<file path="config.mk">
export PLATFORM = ihp-sg13g2
export DESIGN_NAME = step_assembler
export DESIGN_NICKNAME = d
export VERILOG_FILES = /design/src/rtl/step_assembler.sv
export SDC_FILE = /design/constraint.sdc
export NUM_CORES = 2
export LEC_CHECK = 0
export BUFFER_PORTS_ARGS = -buffer_cell sg13g2_buf_2
export CORE_MARGIN = 22
export CORE_UTILIZATION = 45
export CTS_BUF_LIST = sg13g2_buf_8
export DETAILED_ROUTE_END_ITERATION = 10
export PLACE_DENSITY = 0.67
export REMOVE_ABC_BUFFERS = 1
export SKIP_LAST_GASP = 1
export SYNTH_ARGS = -nofsm -noshare
export SYNTH_HDL_FRONTEND = slang
export SYNTH_SLANG_ARGS = --single-unit
</file>
<file path="constraint.sdc">
create_clock -name clk -period 35.1 [get_ports clk]
set_input_delay 7.02 -clock clk [delete_from_list [all_inputs] [get_ports clk]]
set_output_delay 7.02 -clock clk [all_outputs]
set_load 0.1 [all_outputs]
</file>
<file path="src/rtl/step_assembler.sv">
// Byte-serial witness stream to 560-bit trace-step assembler.
// Collects one framed step into an accumulator while a completed step is held
// on the valid/ready output, so a full frame can be buffered behind a stalled
// consumer. Only the final beat of a frame can be back-pressured.
module step_assembler #(
  parameter int unsigned STEP_W = 560,
  parameter int unsigned BEAT_W = 8,
  parameter int unsigned BEATS  = 70
) (
  input  logic              clk,
  input  logic              rst,
  input  logic [BEAT_W-1:0] in_data,
  input  logic              in_valid,
  input  logic              in_sof,
  output logic              in_ready,
  output logic [STEP_W-1:0] step,
  output logic              step_valid,
  input  logic              step_ready,
  output logic              frame_err,
  output logic [31:0]       step_count
);

  localparam int unsigned CNT_W     = (BEATS > 1) ? $clog2(BEATS) : 1;
  localparam int unsigned ACC_BEATS = (BEATS > 1) ? BEATS - 1 : 1;
  localparam logic [CNT_W-1:0] LAST_BEAT = CNT_W'(BEATS - 1);

  logic [CNT_W-1:0]                 beat_cnt;
  logic [CNT_W-1:0]                 beat_cnt_nxt;
  logic [ACC_BEATS-1:0][BEAT_W-1:0] acc;
  logic [ACC_BEATS-1:0][BEAT_W-1:0] acc_nxt;
  logic [STEP_W-1:0]                step_nxt;
  logic                             step_valid_nxt;
  logic                             frame_err_nxt;
  logic [31:0]                      step_count_nxt;

  logic is_last;
  logic accept;
  logic handoff;

  // Handshake decode; the last beat waits only while the output slot is occupied
  always_comb begin
    is_last  = (beat_cnt == LAST_BEAT);
    in_ready = !(is_last && step_valid && !step_ready);
    accept   = in_valid && in_ready;
    handoff  = step_valid && step_ready;
  end

  // Next-state: framing checks, beat capture, step completion and handoff
  always_comb begin
    beat_cnt_nxt   = beat_cnt;
    acc_nxt        = acc;
    step_nxt       = step;
    step_valid_nxt = step_valid && !handoff;
    frame_err_nxt  = 1'b0;
    step_count_nxt = step_count + 32'(handoff);

    if (accept) begin
      if (in_sof && (beat_cnt != '0)) begin
        // Early start of frame: drop the partial and restart on this beat
        acc_nxt[0]    = in_data;
        beat_cnt_nxt  = CNT_W'(1);
        frame_err_nxt = 1'b1;
      end else if (!in_sof && (beat_cnt == '0)) begin
        // Out of sync: discard beats until the next start of frame
        frame_err_nxt = 1'b1;
      end else if (is_last) begin
        step_nxt       = STEP_W'({in_data, acc});
        step_valid_nxt = 1'b1;
        beat_cnt_nxt   = '0;
      end else begin
        acc_nxt[beat_cnt] = in_data;
        beat_cnt_nxt      = beat_cnt + CNT_W'(1);
      end
    end
  end

  // State and output registers
  always_ff @(posedge clk or posedge rst) begin
    if (rst) begin
      beat_cnt   <= '0;
      acc        <= '0;
      step       <= '0;
      step_valid <= 1'b0;
      frame_err  <= 1'b0;
      step_count <= '0;
    end else begin
      beat_cnt   <= beat_cnt_nxt;
      acc        <= acc_nxt;
      step       <= step_nxt;
      step_valid <= step_valid_nxt;
      frame_err  <= frame_err_nxt;
      step_count <= step_count_nxt;
    end
  end

endmodule
</file>
## Word-level counts from Yosys, hierarchy flattened

Index checks and enable logic that the tools add are counted.

- Bits in registers: 1153
- Logic and storage cells: 118
- Output and inout bits: 595

- Order comparisons: 2
- Reductions and logical operators: 18
- Bitwise gates (word level): 3
- Eq/ne operators: 3
- Add/subtract/negate cells: 2
- Multiplexer cells: 16

Operators by type and width:

| cell | count |
|---|---|
| 552-bit bitwise mux | 1 |
| 8-bit demux with 7-bit select | 1 |
| 32-bit by 1-bit adder with 32-bit output | 1 |
| 8-bit two-way mux | 4 |
| 7-bit two-way mux | 3 |
| 1-bit logical AND | 8 |
| 7-bit by 8-bit < comparator with 1-bit output (second input constant) | 1 |
| 4-bit AND reduction | 2 |
| 7-bit by 1-bit adder with 7-bit output (second input constant) | 1 |
| 7-bit == test (second input constant) | 1 |
| 7-bit by 1-bit >= comparator with 1-bit output (second input constant) | 1 |
| 7-bit logical NOT | 1 |
| 1-bit two-way mux | 7 |
| 7-bit nonzero test | 1 |
| 1-bit logical NOT | 4 |
| 1-bit inverter | 3 |
| 3-bit AND reduction | 1 |
| 2-bit by 1-bit != test with 1-bit output (second input constant) | 1 |
| 2-bit != test (second input constant) | 1 |
| 2-bit AND reduction | 1 |

## Longest topological paths before layout

- Depth after elaboration: 8
- Gate-level depth with buffers: 10
- Depth with buffers taken out: 5

## Worst setup path before layout

Ideal clock, no wire load.

- Path type: input port to output port
- From: input step_ready
- To: output in_ready
- Required time: 28.080 ns
- Buffers on the path: 1
- Setup slack: 20.446 ns
- Stages on the path: 3
- Data arrival time: 7.634 ns
- Cell sequence: nand2b_1 or4_1 buf_1

- Cells in the longest elaborated chain, start to end: 3

RTL lines:

| what | RTL line | source |
|---|---|---|
| start, declared | 18 | `input logic step_ready,` |
| 1-bit logical NOT | 43 | `in_ready = !(is_last && step_valid && !step_ready);` |
| 1-bit logical AND | 43 |  |
| 1-bit logical NOT | 43 |  |
| end, declared | 15 | `output logic in_ready,` |

No other way between the ends.

## Worst setup path after layout

Ends and elaborated chain as after synthesis.

==> reports/qor.csv <==
metric,value,unit
antenna_found_initial,0,
worst-path-max-fanout,5,
hold_path_startpoint,step_count[31]$_DFF_PP0_,
antenna_cells,0,
wl_per_cell,44.3,um
fmax,0.0672,GHz
max-cap-violations,0,
synthSimpleGateAreaFrac,1.95,%
finalWirelength,164000,um
grt.busiest_layer,Metal2,
fp.dieW,474,um
pwr-share-clk,28.5,%
critPathLaunchType,input port,
slew_violations,0,
hold_buffers,0,
cts-buffers-inserted,194,
grt_first_pass_wirelength,232000,um
combPwrFrac,2.9,%
synthMuxAreaShare,24.2,%
use_metal3,15.2,%
synthDistinctLibCells,31,
fin_tns_setup,0,ns
cp_top_family,simple AND/OR/NAND/NOR gates,
metal3_length,74700,um
grt_max_degree,17,
drt_iter0_markers,934,
yosys_warnings,1,
core,0.184,mm2
numClockSinks,1153,
cts-root-buf,buf_8,
portBuffers,607,
postPlaceCellArea,0.0872,mm2
crit_slowest_cell,or4_1,
r2r_end,step[77]$_DFFE_PP0P_,
syn-instance-count,2747,
fillerInstances,9403,
grt_pass1_vias,26797,
worstPathArrival,7.86,ns
max_stage_delay,0.35,ns
routed_via_density,6.44,
ys_seq_area_share,67.8,%
ir_drop,0.000417,V
worstHoldPathCells,1,
die_area,0.225,mm2
power_leakage,6410,nW
synth_xor_area_share,0.610,%
die_height,474,um
whs_endpoint,step_count[31]$_DFF_PP0_,
power.internal,0.00231,W
reg2reg_setup_slack,31.74,ns
relSlewSlack,49.6,%
ctsResizeCount,0,
nets,3691,
violations,fanout limit,
grt_util_all_layers,9.22,%
synth_compound_area_share,0.152,%
critPathRequiredTime,28.08,ns
start_util,45.3,%
power.density,29.4,mW/mm2
hold_viol_final,0,
post-route-drc-count,0,
tightest_slew,1.26,ns
ys_ff_latch,1153,
switching_share,14.5,%
clkTransAtPathRegs,0.03,ns
stdcell_area,0.0921,mm2
critPathBufInv,2,
finalWeightedCongestion,0.547,
tap-cell-count,0,
clock-skew-final,0.0162,ns
critPathMostFrequentCell,buf_2,
r2r-start,beat_cnt[3]$_DFFE_PP0P_,
wl_metal2,87300,um
path_class,input port to output pin,
overflow,0,
final_antenna_net_count,0,
vias,23784,
hp-class,flip-flop to flip-flop,
std_cell_rows,113,
io_pins,608,
p_seq_share,68.6,%
cts_tree,done,
drive_gt1_share,22.2,%
postCtsSetupBuffers,0,
syn_to_final_growth,10.6,%
period_share,42.4,%
cts_buffer_depth,4,
rsz0062_at_grt,false,
synth_comb_area_leader,multiplexers,
path_cells,buf_2 > nand2b_1 > or4_1 > buf_2,
h-tree-depth,5,
dpl.hpwl,127000,um
drt_pass1_iterations,4,
rr_worst_depth,13,
setup_viol,0,
metal4WireLength,1620,um
clk_latency,0.47,ns
use_metal2,22.1,%
setup.worst_path.end_class,output pin,
use_metal4,0.155,%
min_period,14.88,ns
synth_area,0.0833,mm2
post_synth.cell_area_avg,30.3,um2
status,"complete, but fails checks",
power.switching,0.000393,W
drv_fanout,1,
cells in the mapped netlist:
library cell	n	area, um2
dfrbpq_1	1153	56500
mux2_1	1112	20200
buf_1	132	958
buf_16	64	2900
nor2_1	49	356
nand2_1	48	348
buf_2	45	408
xnor2_1	27	392
nand3_1	23	209
and2_1	13	118
nand4_1	9	98.0
nor3_1	8	72.6
xor2_1	8	116
nand2b_1	7	63.5
and3_1	6	76.2
o21ai_1	6	54.4
a21oi_1	5	45.4
and4_1	5	72.6
inv_1	4	21.8
nor2b_1	4	36.3
buf_8	3	70.8
nand3b_1	3	38.1
or4_1	3	43.5
nor4_1	2	21.8
or2_1	2	18.1
a21o_1	1	12.7
a21oi_2	1	14.5
buf_4	1	14.5
nand2_2	1	10.9
nor3_2	1	16.3
nor4_2	1	21.8
logic make-up after synthesis:
kind of cell | count (synthesis)
muxes | 1112
and+or+nand+nor | 185
xor gates and xnor gates | 35
buffers and inverters | 249
DFF | 1153
AOI/OAI and AO/OA | 13
placed cells by master, fill, tap and decap left out:
cell and n:
dfrbpq_1 1153, nor3_1 8, nor2b_1 4, mux2_1 1112, and2_1 13, a21o_1 1
nand3_1 23, nand4_1 9, a21oi_1 5, inv_8 1, nor2_1 49, buf_1 373
xor2_1 8, buf_8 209, and4_1 5, and3_1 6, nand2_2 1, nand2b_1 7
o21ai_1 6, inv_1 5, or4_1 3, nor3_2 1, nor4_1 2, or2_1 2
nand2_1 48, xnor2_1 27, a21oi_2 1, nor4_2 1, buf_2 607, nand3b_1 3
routing by layer:
layer	part of all wire, %	vias up
Metal1	-	12377
Metal2	53	11250
Metal3	46	152
Metal4	0.99	5
Metal5	0.0098	-
per-stage QoR:
step | instances | power [W] | setup WS, ns | hold slack (ns) | util (%)
2_1_floorplan | 2502 | 0.00203 | 8.58 | 0.299 | -
3_3_place_gp | 3482 | 0.00196 | 20.17 | 0.274 | 47.4
3_5_place_dp | 3482 | 0.00196 | 20.16 | 0.277 | 47.4
4_1_cts | 3693 | 0.00271 | 20.16 | 0.287 | 50.1
5_1_grt | 3693 | 0.00277 | 20.12 | 0.298 | 50.1
6_report | 3693 | 0.00271 | 20.22 | 0.287 | 50.1
registers in the layout, summed over array words and instances (netlist names):
name,cells
step,560
acc,552
step_count,32
beat_cnt,7
frame_err,1
step_valid,1
layout make-up:
type | instances | area, um2 | area share [%]
Sequential cell | 1153 | 56500 | 61.3
Multi-Input combinational cell | 1345 | 22400 | 24.4
Timing Repair Buffer | 980 | 8210 | 8.92
Clock buffer | 209 | 4930 | 5.35
Clock inverter | 2 | 23.6 | 0.0256
Inverter | 4 | 21.8 | 0.0236
power by group through the flow:
stage	Sequential (W)	Clock (W)	Combinational (W)
finish	0.00186	0.000773	0.0000786
global route	0.00186	0.000820	0.0000876
CTS	0.00186	0.000773	0.0000803
detailed placement	0.00188	0	0.0000803
global placement	0.00188	0	0.0000788
floorplan	0.00198	0	0.0000466
worst max-delay path by stage:
stage / from / to / slack (ns) / cells past startpoint
floorplan: rst / acc[0]$_DFFE_PP0P_ / 8.58 / 1
global placement: step_ready / in_ready / 20.17 / 4
detailed placement: step_ready / in_ready / 20.16 / 4
finish: step_ready / in_ready / 20.22 / 4
CTS: step_ready / in_ready / 20.16 / 4
global route: step_ready / in_ready / 20.12 / 4
worst register-to-register path: cells and delay by family (launching register included):
kind                   cells  stage delay, ns
AO/OA/AOI/OAI              1            0.17
buffers and inverters      8            1.73
flip-flops                 1            0.17
multiplexers               1            0.17
AND/OR/NAND/NOR            3            1.02
Note: power is estimated with default switching activity, not from simulation.
